Note: the PDK is modified. The flow below ran on ASAP7 with modified .lib files, in which the cells' delays, pin capacitances and power were randomly rescaled. The results are therefore not those of the original ASAP7. The other PDK files (.lef, .gds, wire RC) are unchanged.

[src/rtl/tally_counter_param.sv]
// Debounced up/down tally counter with saturating or wrapping bounds.
// Outputs the count as thermometer LEDs, as binary, and as registered status flags.
module tally_counter_param #(
  parameter int MAX  = 15,
  parameter int DEB  = 4,
  parameter int WRAP = 0
) (
  input  logic                       CLK,
  input  logic                       RST,
  input  logic                       TICK,
  input  logic                       BTN_UP,
  input  logic                       BTN_DN,
  input  logic                       CLR,
  output logic [MAX-1:0]             LED,
  output logic [$clog2(MAX+1)-1:0]   COUNT,
  output logic                       FULL,
  output logic                       EMPTY,
  output logic                       OVF,
  output logic                       UNF
);

  localparam int BW = $clog2(MAX + 1);
  localparam int DW = (DEB > 1) ? $clog2(DEB) : 1;
  localparam logic [BW-1:0] MAX_C  = BW'(MAX);
  localparam logic [DW-1:0] DEB_TC = DW'(DEB - 1);

  // Bit 0 = up button, bit 1 = down button throughout.
  logic [1:0]    sync1_q, sync1_d;
  logic [1:0]    sync2_q, sync2_d;
  logic [1:0]    db_q, db_d;
  logic [1:0]    db_dly_q, db_dly_d;
  logic [1:0]    ev_q, ev_d;
  logic [DW-1:0] deb_cnt_q [2];
  logic [DW-1:0] deb_cnt_d [2];

  logic [BW-1:0]  count_q, count_d;
  logic [MAX-1:0] led_q, led_d;
  logic           full_q, full_d;
  logic           empty_q, empty_d;
  logic           ovf_q, ovf_d;
  logic           unf_q, unf_d;

  always_comb begin
    sync1_d   = {BTN_DN, BTN_UP};
    sync2_d   = sync1_q;
    db_d      = db_q;
    deb_cnt_d = deb_cnt_q;
    for (int b = 0; b < 2; b++) begin
      if (TICK) begin
        if (sync2_q[b] == db_q[b]) begin
          deb_cnt_d[b] = '0;
        end else if (deb_cnt_q[b] == DEB_TC) begin
          db_d[b]      = ~db_q[b];
          deb_cnt_d[b] = '0;
        end else begin
          deb_cnt_d[b] = deb_cnt_q[b] + DW'(1);
        end
      end
    end
    db_dly_d = db_q;
    // Press events fire one cycle after the accepted level rises; releases are silent.
    ev_d     = db_q & ~db_dly_q;
  end

  always_comb begin
    count_d = count_q;
    ovf_d   = 1'b0;
    unf_d   = 1'b0;
    if (CLR) begin
      count_d = '0;
    end else if (ev_q[0] && !ev_q[1]) begin
      if (count_q == MAX_C) begin
        ovf_d = 1'b1;
        if (WRAP != 0) count_d = '0;
      end else begin
        count_d = count_q + BW'(1);
      end
    end else if (ev_q[1] && !ev_q[0]) begin
      if (count_q == '0) begin
        unf_d = 1'b1;
        if (WRAP != 0) count_d = MAX_C;
      end else begin
        count_d = count_q - BW'(1);
      end
    end
    // Status outputs are derived from the next count so they change on the same edge.
    for (int i = 0; i < MAX; i++) begin
      led_d[i] = (count_d > BW'(i));
    end
    full_d  = (count_d == MAX_C);
    empty_d = (count_d == '0);
  end

  always_ff @(posedge CLK) begin
    if (RST) begin
      sync1_q      <= '0;
      sync2_q      <= '0;
      db_q         <= '0;
      db_dly_q     <= '0;
      ev_q         <= '0;
      deb_cnt_q[0] <= '0;
      deb_cnt_q[1] <= '0;
      count_q      <= '0;
      led_q        <= '0;
      full_q       <= 1'b0;
      empty_q      <= 1'b1;
      ovf_q        <= 1'b0;
      unf_q        <= 1'b0;
    end else begin
      sync1_q      <= sync1_d;
      sync2_q      <= sync2_d;
      db_q         <= db_d;
      db_dly_q     <= db_dly_d;
      ev_q         <= ev_d;
      deb_cnt_q[0] <= deb_cnt_d[0];
      deb_cnt_q[1] <= deb_cnt_d[1];
      count_q      <= count_d;
      led_q        <= led_d;
      full_q       <= full_d;
      empty_q      <= empty_d;
      ovf_q        <= ovf_d;
      unf_q        <= unf_d;
    end
  end

  assign LED   = led_q;
  assign COUNT = count_q;
  assign FULL  = full_q;
  assign EMPTY = empty_q;
  assign OVF   = ovf_q;
  assign UNF   = unf_q;

endmodule

[config.mk]
export PLATFORM = asap7
export DESIGN_NAME = tally_counter_param
export DESIGN_NICKNAME = d
export VERILOG_FILES = /design/src/rtl/tally_counter_param.sv
export SDC_FILE = /design/constraint.sdc
export NUM_CORES = 1
export LEC_CHECK = 0
export BUFFER_PORTS_ARGS = -buffer_cell BUFx4_ASAP7_75t_R
export CAP_MARGIN = 20
export CELL_PAD_IN_SITES_DETAIL_PLACEMENT = 0
export CELL_PAD_IN_SITES_GLOBAL_PLACEMENT = 2
export CORE_MARGIN = 0.5
export CORE_UTILIZATION = 40
export CORNER = TC
export CTS_BUF_LIST = BUFx4_ASAP7_75t_R BUFx8_ASAP7_75t_R
export CTS_CLUSTER_DIAMETER = 8
export DETAILED_ROUTE_END_ITERATION = 16
export PLACE_DENSITY = 0.89
export RECOVER_POWER = 25
export SYNTH_ARGS = -nofsm -noshare
export SYNTH_HDL_FRONTEND = slang
export SYNTH_SLANG_ARGS = --single-unit
export TC_NLDM_LIB_FILES = /design/modified/asap7sc7p5t_AO_RVT_TT_nldm_211120.lib /design/modified/asap7sc7p5t_INVBUF_RVT_TT_nldm_220122.lib /design/modified/asap7sc7p5t_OA_RVT_TT_nldm_211120.lib /design/modified/asap7sc7p5t_SIMPLE_RVT_TT_nldm_211120.lib /design/modified/asap7sc7p5t_SEQ_RVT_TT_nldm_220123.lib
[constraint.sdc]
# times in ps, capacitances in fF
create_clock -name CLK -period 572 [get_ports CLK]
set_clock_uncertainty 5 [all_clocks]
set_input_delay 28.6 -clock CLK [delete_from_list [all_inputs] [get_ports CLK]]
set_output_delay 28.6 -clock CLK [all_outputs]
set_load 5 [all_outputs]
[asap7_excerpts/config.mk]
# From asap7/config.mk (excerpt)
# A value set with ?= is a default, which the design's own settings replace.
export DONT_USE_CELLS          = *x1p*_ASAP7* *xp*_ASAP7*
export DONT_USE_CELLS          += SDF* ICG*
export IO_PLACER_H             ?= M4
export IO_PLACER_V             ?= M5
export MIN_ROUTING_LAYER       ?= M2
export MIN_CLK_ROUTING_LAYER   ?= M4
export MAX_ROUTING_LAYER       ?= M7
[asap7_excerpts/tech.lef]
# From asap7/lef/asap7_tech_1x_201209.lef (excerpt)
LAYER M1
  TYPE ROUTING ;
  DIRECTION VERTICAL ;
  PITCH 0.036 ;
  WIDTH 0.018 ;
END M1
LAYER M2
  TYPE ROUTING ;
  DIRECTION HORIZONTAL ;
  WIDTH 0.018 ;
  PITCH 0.045 0.036 ;
END M2
LAYER M3
  TYPE ROUTING ;
  DIRECTION VERTICAL ;
  PITCH 0.036 ;
  WIDTH 0.018 ;
END M3
LAYER M4
  TYPE ROUTING ;
  DIRECTION HORIZONTAL ;
  PITCH 0.048 ;
  WIDTH 0.024 ;
END M4
LAYER M5
  TYPE ROUTING ;
  DIRECTION VERTICAL ;
  PITCH 0.048 ;
  WIDTH 0.024 ;
END M5
LAYER M6
  TYPE ROUTING ;
  DIRECTION HORIZONTAL ;
  PITCH 0.064 ;
  WIDTH 0.032 ;
END M6
LAYER M7
  TYPE ROUTING ;
  DIRECTION VERTICAL ;
  PITCH 0.064 ;
  WIDTH 0.032 ;
  TYPE ROUTING ;
  DIRECTION VERTICAL ;
END M7
# From asap7/lef/asap7sc7p5t_28_R_1x_220121a.lef (excerpt)
SITE asap7sc7p5t
  CLASS CORE ;
  SIZE 0.054 BY 0.270 ;
END asap7sc7p5t
[asap7_excerpts/setRC.tcl]
# From asap7/setRC.tcl (excerpt)
# kohm/um and fF/um, for estimates until the routed wires are extracted.
set_layer_rc -layer M2 -resistance 4.62311E-02 -capacitance 1.84542E-01
set_layer_rc -layer M3 -resistance 3.63251E-02 -capacitance 1.53955E-01
set_layer_rc -layer M4 -resistance 2.03083E-02 -capacitance 1.89434E-01
set_layer_rc -layer M5 -resistance 1.93005E-02 -capacitance 1.71593E-01
set_layer_rc -layer M6 -resistance 1.18619E-02 -capacitance 1.76146E-01
set_layer_rc -layer M7 -resistance 1.25311E-02 -capacitance 1.47030E-01
set_wire_rc -signal -resistance 3.23151E-02 -capacitance 1.73323E-01
set_wire_rc -clock -resistance 5.13971E-02 -capacitance 1.44549E-01
[asap7_excerpts/modified/cells.lib]
/* modified .lib: these are not the original PDK's values */
/* An excerpt, not the whole library; the values are the modified ones that the flow read. It holds,
   for a selection of cell families, the type with the most instances after synthesis (run 1). It
   also covers part of the worst setup path after synthesis (run 1). Some of that path's arcs have
   their delay table, with only the index points near the path's slews and loads. Where several
   tables fit an arc's edges, the slowest sets its delay; tables that set no delay on this path are
   left out. The other tables are samples, cut to their first index points. Units and nominal
   conditions, the same in each file, are given once. Other cells, attributes and tables are
   omitted. */
/* /design/modified/asap7sc7p5t_AO_RVT_TT_nldm_211120.lib (modified) */
library (asap7sc7p5t_AO_RVT_TT_nldm_211120) {
  delay_model : table_lookup;
  capacitive_load_unit (1,ff);
  leakage_power_unit : "1pW";
  time_unit : "1ps";
  voltage_unit : "1V";
  nom_voltage : 0.7;
  lu_table_template (delay_template_7x7_x1) {
    variable_1 : input_net_transition;
    variable_2 : total_output_net_capacitance;
  }
  cell (AO21x1_ASAP7_75t_R) {
    area : 0.08748;
    leakage_power () {
      value : 218.399;
    }
    pin (Y) {
      direction : output;
      function : "(A1 * A2) + (B)";
      timing () {
        related_pin : "A1";
        timing_sense : positive_unate;
        timing_type : combinational;
        cell_rise (delay_template_7x7_x1) {
          index_1 ("5, 10, 20");
          index_2 ("0.72, 1.44, 2.88");
          values ( \
            "9.92881, 11.8776, 15.4187", \
            "10.5886, 12.5364, 16.0743", \
            "11.8004, 13.7503, 17.2954" \
          );
        }
      }
    }
    pin (A1) {
      direction : input;
      capacitance : 0.500422;
    }
    pin (A2) {
      direction : input;
      capacitance : 0.513018;
    }
    pin (B) {
      direction : input;
      capacitance : 0.513663;
    }
  }
}
/* /design/modified/asap7sc7p5t_INVBUF_RVT_TT_nldm_220122.lib (modified) */
library (asap7sc7p5t_INVBUF_RVT_TT_nldm_211120) {
  lu_table_template (delay_template_7x7_x1) {
    variable_1 : input_net_transition;
    variable_2 : total_output_net_capacitance;
  }
  power_lut_template (power_template_7x7_x1) {
    variable_1 : input_transition_time;
    variable_2 : total_output_net_capacitance;
  }
  cell (BUFx2_ASAP7_75t_R) {
    area : 0.0729;
    leakage_power () {
      value : 162.347;
    }
    pin (Y) {
      direction : output;
      function : "A";
    }
    pin (A) {
      direction : input;
      capacitance : 0.667849;
    }
  }
  cell (BUFx6f_ASAP7_75t_R) {
    area : 0.1458;
    pin (Y) {
      direction : output;
      function : "A";
      timing () {
        related_pin : "A";
        timing_sense : positive_unate;
        timing_type : combinational;
        cell_rise (delay_template_7x7_x1) {
          index_1 ("10, 20");
          index_2 ("2.88, 5.76");
          values ( \
            "13.3001, 15.2575", \
            "15.9777, 17.9271" \
          );
        }
      }
    }
    pin (A) {
      direction : input;
      capacitance : 1.50359;
    }
  }
  cell (INVx1_ASAP7_75t_R) {
    area : 0.04374;
    leakage_power () {
      value : 99.2481;
    }
    pin (Y) {
      direction : output;
      function : "!A";
      timing () {
        related_pin : "A";
        timing_sense : negative_unate;
        timing_type : combinational;
        cell_rise (delay_template_7x7_x1) {
          index_1 ("40, 80");
          index_2 ("2.88, 5.76, 11.52");
          values ( \
            "20.33, 28.7726, 45.0094", \
            "27.8933, 39.1101, 56.1263" \
          );
        }
      }
      internal_power () {
        related_pin : "A";
        rise_power (power_template_7x7_x1) {
          index_1 ("5, 10, 20");
          index_2 ("0.72, 1.44");
          values ( \
            "0.0741614, 0.0761018", \
            "0.0709046, 0.0727352", \
            "0.0697626, 0.0709198" \
          );
        }
      }
    }
    pin (A) {
      direction : input;
      capacitance : 0.650924;
    }
  }
}
/* /design/modified/asap7sc7p5t_OA_RVT_TT_nldm_211120.lib (modified) */
library (asap7sc7p5t_OA_RVT_TT_nldm_211120) {
  lu_table_template (delay_template_7x7_x1) {
    variable_1 : input_net_transition;
    variable_2 : total_output_net_capacitance;
  }
  power_lut_template (power_template_7x7_x1) {
    variable_1 : input_transition_time;
    variable_2 : total_output_net_capacitance;
  }
  cell (OA21x2_ASAP7_75t_R) {
    area : 0.10206;
    leakage_power () {
      value : 218.721;
    }
    pin (Y) {
      direction : output;
      function : "(A1 * B) + (A2 * B)";
      timing () {
        related_pin : "B";
        timing_sense : positive_unate;
        timing_type : combinational;
        when : "(A1 * !A2)";
        cell_rise (delay_template_7x7_x1) {
          index_1 ("5, 10");
          index_2 ("1.44, 2.88");
          values ( \
            "18.088, 21.1405", \
            "19.0432, 22.0943" \
          );
        }
      }
      internal_power () {
        related_pin : "B";
        when : "(!A1 * A2)";
        rise_power (power_template_7x7_x1) {
          index_1 ("5, 10");
          index_2 ("1.44, 2.88");
          values ( \
            "0.0926813, 0.09716", \
            "0.0907054, 0.0950492" \
          );
        }
      }
    }
    pin (A1) {
      direction : input;
      capacitance : 0.549137;
    }
    pin (A2) {
      direction : input;
      capacitance : 0.579042;
    }
    pin (B) {
      direction : input;
      capacitance : 0.566927;
    }
  }
}
/* /design/modified/asap7sc7p5t_SIMPLE_RVT_TT_nldm_211120.lib (modified) */
library (asap7sc7p5t_SIMPLE_RVT_TT_nldm_211120) {
  lu_table_template (delay_template_7x7_x1) {
    variable_1 : input_net_transition;
    variable_2 : total_output_net_capacitance;
  }
  cell (AND2x2_ASAP7_75t_R) {
    area : 0.08748;
    leakage_power () {
      value : 190.228;
    }
    pin (Y) {
      direction : output;
      function : "(A * B)";
    }
    pin (A) {
      direction : input;
      capacitance : 0.584824;
    }
    pin (B) {
      direction : input;
      capacitance : 0.63685;
    }
  }
  cell (AND5x1_ASAP7_75t_R) {
    area : 0.11664;
    pin (Y) {
      direction : output;
      function : "(A * B * C * D * E)";
      timing () {
        related_pin : "C";
        timing_sense : positive_unate;
        timing_type : combinational;
        cell_rise (delay_template_7x7_x1) {
          index_1 ("40, 80");
          index_2 ("5.76, 11.52, 23.04");
          values ( \
            "70.2955, 95.5022, 144.373", \
            "76.9789, 102.371, 151.298" \
          );
        }
      }
    }
    pin (A) {
      direction : input;
      capacitance : 0.623699;
    }
    pin (B) {
      direction : input;
      capacitance : 0.565871;
    }
    pin (C) {
      direction : input;
      capacitance : 0.564748;
    }
    pin (D) {
      direction : input;
      capacitance : 0.566489;
    }
    pin (E) {
      direction : input;
      capacitance : 0.611079;
    }
  }
  cell (NAND2x1_ASAP7_75t_R) {
    area : 0.08748;
    leakage_power () {
      value : 99.4467;
    }
    pin (Y) {
      direction : output;
      function : "(!A) + (!B)";
      timing () {
        related_pin : "A";
        timing_sense : negative_unate;
        timing_type : combinational;
        cell_rise (delay_template_7x7_x1) {
          index_1 ("5, 10, 20");
          index_2 ("0.72, 1.44, 2.88");
          values ( \
            "6.53757, 8.40502, 12.0474", \
            "7.61827, 9.54702, 13.1772", \
            "9.92294, 11.8153, 15.4905" \
          );
        }
      }
    }
    pin (A) {
      direction : input;
      capacitance : 1.00008;
    }
    pin (B) {
      direction : input;
      capacitance : 1.00023;
    }
  }
  cell (NOR2x1_ASAP7_75t_R) {
    area : 0.08748;
    leakage_power () {
      value : 85.3453;
    }
    pin (Y) {
      direction : output;
      function : "(!A * !B)";
      timing () {
        related_pin : "A";
        timing_sense : negative_unate;
        timing_type : combinational;
        cell_rise (delay_template_7x7_x1) {
          index_1 ("5, 10");
          index_2 ("0.72, 1.44");
          values ( \
            "5.22283, 6.80169", \
            "6.06898, 7.66029" \
          );
        }
      }
    }
    pin (A) {
      direction : input;
      capacitance : 0.921251;
    }
    pin (B) {
      direction : input;
      capacitance : 0.935806;
    }
  }
  cell (OR2x6_ASAP7_75t_R) {
    area : 0.17496;
    pin (Y) {
      direction : output;
      function : "(A) + (B)";
      timing () {
        related_pin : "A";
        timing_sense : positive_unate;
        timing_type : combinational;
        cell_rise (delay_template_7x7_x1) {
          index_1 ("10, 20, 40");
          index_2 ("2.88, 5.76");
          values ( \
            "18.9841, 21.4251", \
            "22.1953, 24.6144", \
            "27.8613, 30.3044" \
          );
        }
      }
    }
    pin (A) {
      direction : input;
      capacitance : 1.25061;
    }
    pin (B) {
      direction : input;
      capacitance : 1.23359;
    }
  }
  cell (OR3x1_ASAP7_75t_R) {
    area : 0.08748;
    leakage_power () {
      value : 181.767;
    }
    pin (Y) {
      direction : output;
      function : "(A) + (B) + (C)";
    }
    pin (A) {
      direction : input;
      capacitance : 0.727556;
    }
    pin (B) {
      direction : input;
      capacitance : 0.680266;
    }
    pin (C) {
      direction : input;
      capacitance : 0.680618;
    }
  }
  cell (XOR2x2_ASAP7_75t_R) {
    area : 0.16038;
    leakage_power () {
      value : 509.698;
    }
    pin (Y) {
      direction : output;
      function : "(A * !B) + (!A * B)";
      timing () {
        related_pin : "A";
        timing_sense : positive_unate;
        timing_type : combinational;
        when : "!B";
        cell_rise (delay_template_7x7_x1) {
          index_1 ("5, 10, 20");
          index_2 ("1.44, 2.88, 5.76");
          values ( \
            "15.0063, 17.5513, 21.913", \
            "15.7921, 18.3354, 22.697", \
            "17.2492, 19.7806, 24.127" \
          );
        }
      }
    }
    pin (A) {
      direction : input;
      capacitance : 1.16025;
    }
    pin (B) {
      direction : input;
      capacitance : 1.22476;
    }
  }
}
/* /design/modified/asap7sc7p5t_SEQ_RVT_TT_nldm_220123.lib (modified) */
library (asap7sc7p5t_SEQ_RVT_TT_nldm_220123) {
  lu_table_template (delay_template_7x7) {
    variable_1 : input_net_transition;
    variable_2 : total_output_net_capacitance;
  }
  power_lut_template (passive_power_template_7x1) {
    variable_1 : input_transition_time;
  }
  cell (DFFHQNx1_ASAP7_75t_R) {
    area : 0.2916;
    leakage_power () {
      value : 303.253;
    }
    pin (QN) {
      direction : output;
      function : "IQN";
      timing () {
        related_pin : "CLK";
        timing_sense : non_unate;
        timing_type : rising_edge;
        cell_fall (delay_template_7x7) {
          index_1 ("5, 10");
          index_2 ("2.88, 5.76");
          values ( \
            "57.766, 69.9438", \
            "59.4694, 71.6476" \
          );
        }
      }
    }
    pin (CLK) {
      direction : input;
      capacitance : 0.422515;
      internal_power () {
        when : "(!D * !QN)";
        fall_power (passive_power_template_7x1) {
          index_1 ("5, 10");
          values ( \
            "0.573837, 0.570405" \
          );
        }
      }
    }
    pin (D) {
      direction : input;
      capacitance : 0.497352;
    }
    ff (IQN,IQNN) {
      clocked_on : "CLK";
      next_state : "!D";
    }
  }
}
# results with the modified .lib
# Word level (Yosys, flattened, before mapping)
# Index checks and enable logic that the tools add are counted.
# Widths: inputs -> output; s select.
[classes]
add_sub_neg = 4
order_cmp = 15
n_eq_ne = 6
n_mux = 11
bitwise = 8
n_reduce_logical = 10
[op_table]
columns = ["operator", "count"]
rows = [
  ["$gt 4x4->1 const B", 7],
  ["$mux 4", 5],
  ["$gt 4x3->1 const B", 4],
  ["$eq 4x4->1 const B", 2],
  ["$gt 4x1->1 const B", 2],
  ["$gt 4x2->1 const B", 2],
  ["$logic_not 4->1", 2],
  ["$mux 2", 4],
  ["$not 1->1", 6],
  ["$reduce_and 3->1", 2],
  ["$add 2x1->2 const B", 2],
  ["$add 4x1->4 const B", 1],
  ["$eq 2x2->1 const B", 2],
  ["$reduce_or 4->1", 1],
  ["$sub 4x1->4 const B", 1],
  ["$reduce_or 3->1", 1],
  ["$and 2x2->2", 1],
  ["$eq 1x1->1", 2],
  ["$logic_and 1x1->1", 2],
  ["$logic_not 1->1", 2],
  ["$mux 1", 2],
  ["$not 2->2", 1],
]
[word_totals]
reg_bits = 37

# Depth between registers and ports, before layout
# Gate-level depths: netlist (run 1).
[logic_depth]
ltp_word = 6
depth_mapped = 8

# Worst setup path before layout (run 1)
# OpenSTA, ideal clock, no wires.
[synth_path]
path_kind = "register to register"
start = "reg count_q[3] (netlist: COUNT[3])"
end = "reg led_q[6] (netlist: LED[6])"
setup_time_ps = 14.4
t_arrival_ps = 239.3
required_ps = 552.6
setup_slack_ps = 313.4
stages_incl_launch_ff = 8
path_buffers = 1
period_less_slack_ps = 258.6
path_cell_list = "DFFHQNx1 -> INVx1 -> AND5x1 -> OA21x2 -> OR2x6 -> OA21x2 -> BUFx6f -> OA21x2"
[synth_between]
elab_chain_len = 6
word_cells_on_any_way = 10
[synth_lines]
columns = ["item", "line", "text"]
rows = [
  ["start: declaration", "36", "logic [BW-1:0] count_q, count_d;"],
  ["start signal: assignment", "117", "count_q <= count_d;"],
  ["$sub 4x1->4 or $logic_not 4->1 (tied branches)", "83, 79", ""],
  ["$mux 4", "79", "if (count_q == '0) begin"],
  ["$mux 4", "78", "end else if (ev_q[1] && !ev_q[0]) begin"],
  ["$mux 4 (*)", "71", "end else if (ev_q[0] && !ev_q[1]) begin"],
  ["$mux 4 (*)", "69", "if (CLR) begin"],
  ["$gt 4x3->1 (*)", "88", "led_d[i] = (count_d > BW'(i));"],
  ["end signal: assignment", "118", "led_q <= led_d;"],
  ["end: declaration", "37", "logic [MAX-1:0] led_q, led_d;"],
]
# Mark *: on every way between the ends. The rest lies on a longest branch, timed or not.
# A chain may end at the register's enable or synchronous reset.

# Worst setup path in the final report (run 1)
[layout_path]
start = "reg ev_q[1]"
end = "reg led_q[14] (netlist: LED[14])"
[layout_between]
elab_chain_len = 5
word_cells_on_any_way = 7
[layout_lines]
columns = ["item", "line", "text"]
rows = [
  ["start: declaration", "32", "logic [1:0] ev_q, ev_d;"],
  ["start signal: assignment", "114", "ev_q <= ev_d;"],
  ["$logic_and 1x1->1 or $logic_not 1->1 (tied branches)", "78, 71", ""],
  ["$mux 4 or $logic_and 1x1->1 (tied branches)", "78, 71", ""],
  ["$mux 4 (*)", "71", ""],
  ["$mux 4 (*)", "69", ""],
  ["$gt 4x4->1 (*)", "88", ""],
]
# Marked as above.

# Cells and area after synthesis (run 1), for the excerpt's cell types
[synth_cells_by_type]
columns = ["lib_cell", "count", "total_area_um2"]
rows = [
  ["DFFHQNx1", 35, 10.206],
  ["INVx1", 30, 1.312],
  ["AND2x2", 14, 1.225],
  ["OA21x2", 13, 1.327],
  ["AO21x1", 6, 0.525],
  ["NOR2x1", 6, 0.525],
  ["AND5x1", 3, 0.350],
  ["OR3x1", 3, 0.262],
  ["BUFx2", 3, 0.219],
  ["XOR2x2", 2, 0.321],
  ["BUFx6f", 2, 0.292],
  ["NAND2x1", 2, 0.175],
  ["OR2x6", 1, 0.175],
  ["other types (18)", 30, 3.455],
  ["all cells", 150, 20.368],
]

# Worst setup path after synthesis (run 1), arc by arc
# OpenSTA, ideal clock, no wires.
[synth_launch]
path_kind = "register to register"
launch_clock_arrival_ps = 0.0
[synth_path_arcs]
columns = ["lib_cell", "pins", "edges", "input_slew_ps", "fanout", "load_cap_fF", "cell_delay_ps"]
rows = [
  ["DFFHQNx1", "CLK -> QN", "rise -> fall", 0.0, 8, 5.09, 65.4],
  ["INVx1", "A -> Y", "fall -> rise", 47.9, 4, 6.77, 33.7],
  ["AND5x1", "C -> Y", "rise -> rise", 47.8, 1, 0.58, 48.9],
  ["OA21x2", "A2 -> Y", "rise -> rise", 17.4, 1, 1.25, 19.8],
  ["OR2x6", "A -> Y", "rise -> rise", 10.4, 6, 4.26, 20.3],
  ["OA21x2", "A1 -> Y", "rise -> rise", 11.4, 1, 1.50, 19.2],
  ["BUFx6f", "A -> Y", "rise -> rise", 10.5, 8, 5.25, 15.0],
  ["OA21x2", "B -> Y", "rise -> rise", 9.7, 1, 0.50, 17.0],
]
[synth_capture]
t_arrival_ps = 239.3
required_ps = 552.6
setup_slack_ps = 313.4

# results with the modified .lib
==> results_tabular.tex, run 1 <==
\begin{tabular}{lr}
\hline
Metric & Value \\
\hline
\multicolumn{2}{l}{\textbf{GRT}} \\
Final global-route overflow total & 0 \\
Global-route wire length before repair & 521 um \\
Largest net degree at the start of global routing & 11 \\
Total routing resource utilization after global routing & 6.223\% \\
Vias in the first global route & 1269 \\
\multicolumn{2}{l}{\textbf{Power and ir drop}} \\
Comb pwr share & 3.0\% \\
Total leakage power & 36.21 nW \\
Internal portion of total power & 0.09277 mW \\
Proportion of total power due to net switching & 20.60\% \\
Power per cell area & 4679 nW/um\^{}2 \\
P\_sw & 0.02407 mW \\
Part of the total power dissipated in the clock network & 34.1\% \\
Portion of total power attributed to sequential cells & 62.9\% \\
IR Drop Worst-Case VDD & 992.3 uV \\
\multicolumn{2}{l}{\textbf{Worst setup path}} \\
Startpoint Class & register \\
Worst-path cell with the longest stage delay & DFFHQNx1\_ASAP7\_75t\_R \\
Worst Path Arrival & 289 ps \\
Required arrival time at the worst endpoint & 599 ps \\
Ordered list of cells on the worst path & INVx1 -> AND3x1 -> OA21x2 -> OA21x2 -> AND3x1 -> AND2x2 \\
Category of the critical setup timing path & reg -> reg \\
Max incr delay on CP & 72 ps \\
Largest driver fanout on the critical path & 7 \\
Crit path capture type & register \\
\multicolumn{2}{l}{\textbf{Synth}} \\
Dominant combinational cell family by area after synthesis & simple AND/OR/NAND/NOR gates \\
Post-synthesis area per instance & 0.1358 um\^{}2 \\
Sequential fraction of the synthesis area & 50.11\% \\
Cells after synthesis & 150 \\
Synth Flop Type & DFFHQNx1\_ASAP7\_75t\_R \\
Cell area after synthesis & 20.37 um\^{}2 \\
XOR/XNOR share of the synthesized area & 2.362\% \\
YS warnings & 1 \\
Number of register bits inferred by synthesis & 35 \\
Synthesized netlist net count & 156 \\
Simple-gate share of the synthesized area & 22.19\% \\
Cell variety after synth & 31 \\
Top-area cell type share of the netlist area & 50.11\% \\
Count leader, synth & DFFHQNx1\_ASAP7\_75t\_R \\
Async set-reset flop share out of synthesis & 0\% \\
Synthesized-area fraction occupied by ao, oa, aoi and oai cells & 15.18\% \\
Synth cell count leaders & 35 x DFFHQNx1\_ASAP7\_75t\_R, 30 x INVx1\_ASAP7\_75t\_R, 14 x AND2x2\_ASAP7\_75t\_R \\
Adder-cell share of the synthesized area & 0\% \\
Library cell with the largest summed area after synthesis & DFFHQNx1\_ASAP7\_75t\_R \\
Top area cells in the synthesized netlist & DFFHQNx1\_ASAP7\_75t\_R 50\%, OA21x2\_ASAP7\_75t\_R 6.5\%, INVx1\_ASAP7\_75t\_R 6.4\%, AND2x2\_ASAP7\_75t\_R 6.0\%, AND3x1\_ASAP7\_75t\_R 3.0\% \\
\multicolumn{2}{l}{\textbf{Floorplanning}} \\
Std-Cell Core Area & 49.66 um\^{}2 \\
I/O pin count & 29 \\
Die span in x & 8.135 um \\
Floorplan die area & 66.18 um\^{}2 \\
Chip Height & 8.135 um \\
Effective utilization at floorplan & 41.02\% \\
Row cnt & 26 \\
\multicolumn{2}{l}{\textbf{Worst hold path}} \\
Hold Crit Class & in -> reg \\
\multicolumn{2}{l}{\textbf{Placed design}} \\
Global placement routability congestion & 0.4846 \\
Number of placed cells counting well taps & 225 \\
Count of buffers from port buffering & 28 \\
HPWL after detailed placement & 227.2 um \\
\multicolumn{2}{l}{\textbf{Routing}} \\
Number of DRC markers after the initial detailed-route iteration & 17 \\
Routed length on M4 & 25 um \\
M3 Routed Length & 146 um \\
Wirelength, routed & 299 um \\
Detailed-router iteration count before antenna repair & 2 \\
Vias post-DR & 1244 \\
DR vias/cell & 5.339 \\
Number of nets still failing antenna checks after routing & 0 \\
Avg WL per Cell & 1.283 um \\
Total DRC errors in the routed layout & 0 \\
Wire length the detailed router placed on M2 & 117 um \\
\multicolumn{2}{l}{\textbf{Timing}} \\
Setup TNS Final & 0 ps \\
Final Slew Violations & 0 \\
Post-Route Hold Slack & 2.901 ps \\
Pin slew with the least headroom to its limit & 103.4 ps \\
Min cycle time layout & 262.6 ps \\
Relative slew slack & 67.68\% \\
Endpoints failing setup & 0 \\
Crit share post-route & 45.90\% \\
Maximum achievable frequency & 3809 MHz \\
Unrepaired setup endpoints after global routing & no \\
Hold violation total from the final report & 0 \\
\multicolumn{2}{l}{\textbf{Outcome}} \\
Result of the run & finished clean \\
\multicolumn{2}{l}{\textbf{CTS}} \\
Total CTS buffers & 5 \\
Number of setup buffers added after CTS & 0 \\
Clock tree sinks & 35 \\
Clk Latency, worst-skew pair & 44 ps \\
TritonCTS clock tree & built \\
Htree depth & 2 \\
CTS clock-pin slew for the worst setup and hold paths & 17 ps \\
Number of resized instances in the post-cts repair step & 0 \\
Clk Tree Root Cell & BUFx4\_ASAP7\_75t\_R \\
Number of buffers on the longest clock path & 2 \\
Number of buffers added to fix hold violations after cts & 1 \\
\multicolumn{2}{l}{\textbf{Final layout}} \\
Final instance count without filler cells & 233 \\
Fraction of final layout cells sized beyond drive strength 1 & 43.65\% \\
Layout overhead on the synthesized area & 22.62\% \\
Number of nets at the end of the flow & 187 \\
Diodes inserted & 0 \\
\multicolumn{2}{l}{\textbf{Flow run}} \\
Max-capacitance violation count & 0 \\
\hline
\end{tabular}
## area by class of cell
cell class              instances  area (um^2)
fillers                       262        24.68
flip-flops and latches         35        10.21
multi-input cells              77        8.092
repair buffers                 29        2.931
inverters                      33        1.560
well taps                      52        1.516
clock buffers                   6       0.6124
clock inverters                 1      0.05832
## power groups by stage
stage | combinational (mW) | clock (mW) | sequential [mW]
floorplan | 0.00206 | 0 | 0.0759
global placement | 0.00328 | 0 | 0.0759
global route | 0.00369 | 0.0427 | 0.0735
detailed placement | 0.00340 | 0 | 0.0759
finish | 0.00351 | 0.0398 | 0.0736
CTS | 0.00352 | 0.0405 | 0.0736
## worst paths after layout
| kind | cells past startpoint | startpoint | to | slack [ps] |
|---|---|---|---|---|
| setup / recovery | 6 | ev_q[1] | LED[14] | 309 |
| setup reg to reg | 6 | ev_q[1] | LED[14] | 309 |
| hold reg to reg | 1 | sync1_q[0] | sync2_q[0] | 36 |
| hold / removal | 3 | RST | sync2_q[1] | 3 |
## worst max-delay path, delay by kind of cell (launching register included)
family,cells,cell delay (ps)
AOI/OAI and AO/OA,2,47
DFF,1,72
and+or+nand+nor,3,101
buffers and inverters,1,24
## state kept, by name (all words and copies together), names as in the netlist
name and cells:
LED 14, COUNT 4, deb_cnt_q 4, db_dly_d 2
db_dly_q 2, ev_q 2, sync1_q 2, sync2_q 2
EMPTY 1, OVF 1, UNF 1
## layout by cell type, fill, tap and decap left out, types with 2 or more instances in the layout
master	n
DFFHQNx1_ASAP7_75t_R	35
BUFx4_ASAP7_75t_R	34
INVx1_ASAP7_75t_R	30
AND2x2_ASAP7_75t_R	14
OA21x2_ASAP7_75t_R	13
AND3x1_ASAP7_75t_R	7
NOR2x1_ASAP7_75t_R	6
AO21x1_ASAP7_75t_R	6
OA211x2_ASAP7_75t_R	4
AND5x1_ASAP7_75t_R	3
OR3x1_ASAP7_75t_R	3
INVx2_ASAP7_75t_R	2
OR5x1_ASAP7_75t_R	2
AND2x4_ASAP7_75t_R	2
AND4x1_ASAP7_75t_R	2
NAND2x1_ASAP7_75t_R	2
XOR2x2_ASAP7_75t_R	2
## metal layers
metal	part of all wire (%)	track usage, %	vias to the layer above
M7	0	0	-
M6	0	0	0
M5	3.3	2.559	0
M4	8.4	2.945	17
M3	49	12.29	52
M2	39	12.57	632
M1	-	-	543
## kinds of logic (layout without fill, tap and decap cells)
family / count (synthesis) / count (layout)
AOI/OAI and AO/OA: 28 / 28
buffers and inverters: 38 / 69
DFF: 35 / 35
and+or+nand+nor: 46 / 46
xor gates and xnor gates: 3 / 3
## metrics by stage
step	setup WS, ps	area, um^2	utilization (%)	total power, mW
finish	309.4	24.98	50.29	0.1169
global route	302.8	24.98	50.29	0.1199
detailed placement	311.1	24.23	48.80	0.07935
CTS	311.3	24.98	50.29	0.1176
floorplan	313.4	20.37	-	0.07796
global placement	316.2	24.23	48.80	0.07920
No activity file was read; power rests on OpenSTA's default activity.
==> run 2, diff against run 1 <==
--- a/config.mk
+++ b/config.mk
@@ -10,12 +10,12 @@
 export CELL_PAD_IN_SITES_DETAIL_PLACEMENT = 0
 export CELL_PAD_IN_SITES_GLOBAL_PLACEMENT = 2
 export CORE_MARGIN = 0.5
-export CORE_UTILIZATION = 40
+export CORE_UTILIZATION = 37
 export CORNER = TC
 export CTS_BUF_LIST = BUFx4_ASAP7_75t_R BUFx8_ASAP7_75t_R
 export CTS_CLUSTER_DIAMETER = 8
 export DETAILED_ROUTE_END_ITERATION = 16
-export PLACE_DENSITY = 0.89
+export PLACE_DENSITY = 0.84
 export RECOVER_POWER = 25
 export SYNTH_ARGS = -nofsm -noshare
 export SYNTH_HDL_FRONTEND = slang
==> constraint.sdc (replaced) <==
# times in ps, capacitances in fF
create_clock -name CLK -period 270 [get_ports CLK]
set_clock_uncertainty 5 [all_clocks]
set_input_delay 13.5 -clock CLK [delete_from_list [all_inputs] [get_ports CLK]]
set_output_delay 13.5 -clock CLK [all_outputs]
set_load 5 [all_outputs]
# results with the modified .lib
==> run 2 against run 1 <==
  * Global-route usage shrank 0.46 points
  * Critical path depth is the same
  * Non-clock buffer count grew 10
  * Die area grew 7.1%
  * Maximum frequency grew 3.8%
  * Clock power grew 110%
  * Final area grew 3.6%
  * Wire length shrank 1.3%
  * Sequential cell count is the same
  * Sequential power grew 110%
  * Hold slack lost 1.5 ps
  * Highest routed layer unchanged
==> results_tabular.tex, run 2 (same netlist as run 1, synthesis figures left out) <==
\begin{tabular}{lr}
\hline
Metric & Value \\
\hline
\multicolumn{2}{l}{\textbf{CTS}} \\
Number of buffers on the longest clock path & 2 \\
Clk Latency, worst-skew pair & 44 ps \\
CTS clock-pin slew for the worst setup and hold paths & 17 ps \\
Clk Tree Root Cell & BUFx4\_ASAP7\_75t\_R \\
Htree depth & 2 \\
Clock tree sinks & 35 \\
Total CTS buffers & 5 \\
TritonCTS clock tree & built \\
Number of setup buffers added after CTS & 0 \\
\multicolumn{2}{l}{\textbf{Worst setup path}} \\
Required arrival time at the worst endpoint & 299 ps \\
Startpoint of the most critical register-to-register path & ev\_q[0] \\
Max incr delay on CP & 70 ps \\
Buffers \& Inverters on Critical Path & 1 \\
Largest driver fanout on the critical path & 8 \\
Worst Path Arrival & 282 ps \\
Dominant delay contributor by cell family on the critical path & simple AND/OR/NAND/NOR gates \\
Category of the critical setup timing path & reg -> reg \\
Most prevalent standard cell on the critical path & OA21x2\_ASAP7\_75t\_R \\
Crit path capture type & register \\
Worst-path cell with the longest stage delay & DFFHQNx1\_ASAP7\_75t\_R \\
Crit. Startpoint & ev\_q[0] \\
Startpoint Class & register \\
Ordered list of cells on the worst path & INVx1 -> AND4x2 -> OA21x2 -> OR2x6 -> OA21x2 -> OR2x2 \\
\multicolumn{2}{l}{\textbf{Final layout}} \\
Leading cell type in the layout, fill and taps excluded & DFFHQNx1\_ASAP7\_75t\_R \\
Most frequent cells in the layout & 35 x DFFHQNx1\_ASAP7\_75t\_R, 33 x BUFx4\_ASAP7\_75t\_R, 30 x INVx1\_ASAP7\_75t\_R, 14 x AND2x2\_ASAP7\_75t\_R, 13 x OA21x2\_ASAP7\_75t\_R \\
Fill cell count & 285 \\
Fraction of final layout cells sized beyond drive strength 1 & 46.88\% \\
Diodes inserted & 0 \\
Number of nets at the end of the flow & 197 \\
Layout overhead on the synthesized area & 27.06\% \\
Final non-filler cell area & 25.88 um\^{}2 \\
Area taken by flip-flops and latches & 10.21 um\^{}2 \\
Multi-input logic area & 8.092 um\^{}2 \\
Flip-flop count of the largest register, all copies and words added & 14 \\
Final core utilization & 48.34\% \\
\multicolumn{2}{l}{\textbf{Power and ir drop}} \\
Post-layout total power & 0.2489 mW \\
Portion of total power attributed to sequential cells & 62.5\% \\
Power per cell area & 9619 nW/um\^{}2 \\
P\_sw & 0.05564 mW \\
Part of the total power dissipated in the clock network & 34.0\% \\
Total leakage power & 37.89 nW \\
Proportion of total power due to net switching & 22.35\% \\
Comb pwr share & 3.5\% \\
IR Drop Worst-Case VDD & 2000 uV \\
Internal portion of total power & 0.1933 mW \\
\multicolumn{2}{l}{\textbf{Floorplanning}} \\
Row cnt & 27 \\
Floorplan die area & 70.88 um\^{}2 \\
Die span in x & 8.419 um \\
Chip Height & 8.419 um \\
Effective utilization at floorplan & 38.04\% \\
I/O pin count & 29 \\
Std-Cell Core Area & 53.54 um\^{}2 \\
\multicolumn{2}{l}{\textbf{Placed design}} \\
Global placement routability congestion & 0.4815 \\
Minimum setup slack after placement & 16.07 ps \\
HPWL after detailed placement & 233.7 um \\
Area after DPL & 24.64 um\^{}2 \\
Count of buffers from port buffering & 28 \\
\multicolumn{2}{l}{\textbf{Timing}} \\
Hold violation total from the final report & 0 \\
Smallest setup slack after layout & 17.01 ps \\
Min cycle time layout & 253.0 ps \\
Unrepaired setup endpoints after global routing & no \\
Relative slew slack & 78.29\% \\
Endpoints failing setup & 0 \\
Maximum achievable frequency & 3953 MHz \\
Crit share post-route & 93.70\% \\
Setup TNS Final & 0 ps \\
Final Slew Violations & 0 \\
Pin slew with the least headroom to its limit & 69.47 ps \\
\multicolumn{2}{l}{\textbf{GRT}} \\
Total routing resource utilization after global routing & 5.765\% \\
Largest net degree at the start of global routing & 13 \\
Vias in the first global route & 1219 \\
Global-route wire length before repair & 500 um \\
Final global-route overflow total & 0 \\
\multicolumn{2}{l}{\textbf{Routing}} \\
Vias post-DR & 1260 \\
DR vias/cell & 5.122 \\
Total DRC errors in the routed layout & 0 \\
Detailed-router iteration count before antenna repair & 3 \\
Number of DRC markers after the initial detailed-route iteration & 20 \\
Number of nets still failing antenna checks after routing & 0 \\
Avg WL per Cell & 1.199 um \\
Wirelength, routed & 295 um \\
\multicolumn{2}{l}{\textbf{Outcome}} \\
Result of the run & finished clean \\
\multicolumn{2}{l}{\textbf{Worst hold path}} \\
Hold Startpoint & CLR \\
Hold Crit Class & in -> reg \\
\multicolumn{2}{l}{\textbf{Flow run}} \\
Max-capacitance violation count & 0 \\
\hline
\end{tabular}
[run 2: changes by cell type in the layout (fill, tap and decap cells not counted)]
cell / previous run / this run
BUFx4_ASAP7_75t_R: 34 / 33
INVx4_ASAP7_75t_R: 0 / 1
BUFx3_ASAP7_75t_R: 0 / 4
INVx3_ASAP7_75t_R: 1 / 2
BUFx2_ASAP7_75t_R: 1 / 7
[run 2: final cells by class]
cell class,count,share of cell area (%)
sequential,35,39.44
multi-input combinational,77,31.27
timing repair buffer,39,14.37
tap,54,6.085
inverter,33,6.028
clock buffer,5,1.972
clock inverter,3,0.8451
[run 2: power groups by stage]
| stage | clock [mW] | sequential (mW) | combinational, mW |
|---|---|---|---|
| final | 0.0846 | 0.156 | 0.00873 |
| after global routing | 0.0916 | 0.155 | 0.00919 |
| after CTS | 0.0874 | 0.156 | 0.00859 |
| after detailed placement | 0 | 0.161 | 0.00711 |
| after global placement | 0 | 0.161 | 0.00694 |
| after floorplan | 0 | 0.161 | 0.00434 |
[run 2: worst paths after layout]
| kind | endpoint | slack [ps] | cells past startpoint |
|---|---|---|---|
| max | LED[1] | 17 | 6 |
| min | COUNT[2] | 1 | 3 |
| max reg2reg | LED[1] | 17 | 6 |
| min reg2reg | sync2_q[0] | 36 | 1 |
[run 2: metrics by stage]
step / hold slack, ps / instances
4_1_cts: 0.04070 / 245
6_report: 1.428 / 246
5_1_grt: 0.8051 / 246
3_3_place_gp: 24.13 / 231
3_5_place_dp: 24.87 / 231
2_1_floorplan: 15.74 / 150
[run 2: worst reg2reg max path, stage by stage, from the launching register on]
cell and delay (ps):
DFFHQNx1_ASAP7_75t_R 70, INVx1_ASAP7_75t_R 24, AND4x2_ASAP7_75t_R 48, OA21x2_ASAP7_75t_R 23, OR2x6_ASAP7_75t_R 20, OA21x2_ASAP7_75t_R 29, OR2x2_ASAP7_75t_R 23
[run 2: repair_timing]
item,in CTS,in global routing
hold buffers,6,1
gates resized for setup,0,0
endpoints found under the hold margin,9,1
[run 2: layer usage]
metal / track usage, % / wire length [um]
M2: 11.06 / 109
M3: 11.61 / 151
M4: 3.012 / 23
M5: 2.517 / 12
M6: 0 / 0
M7: 0 / 0
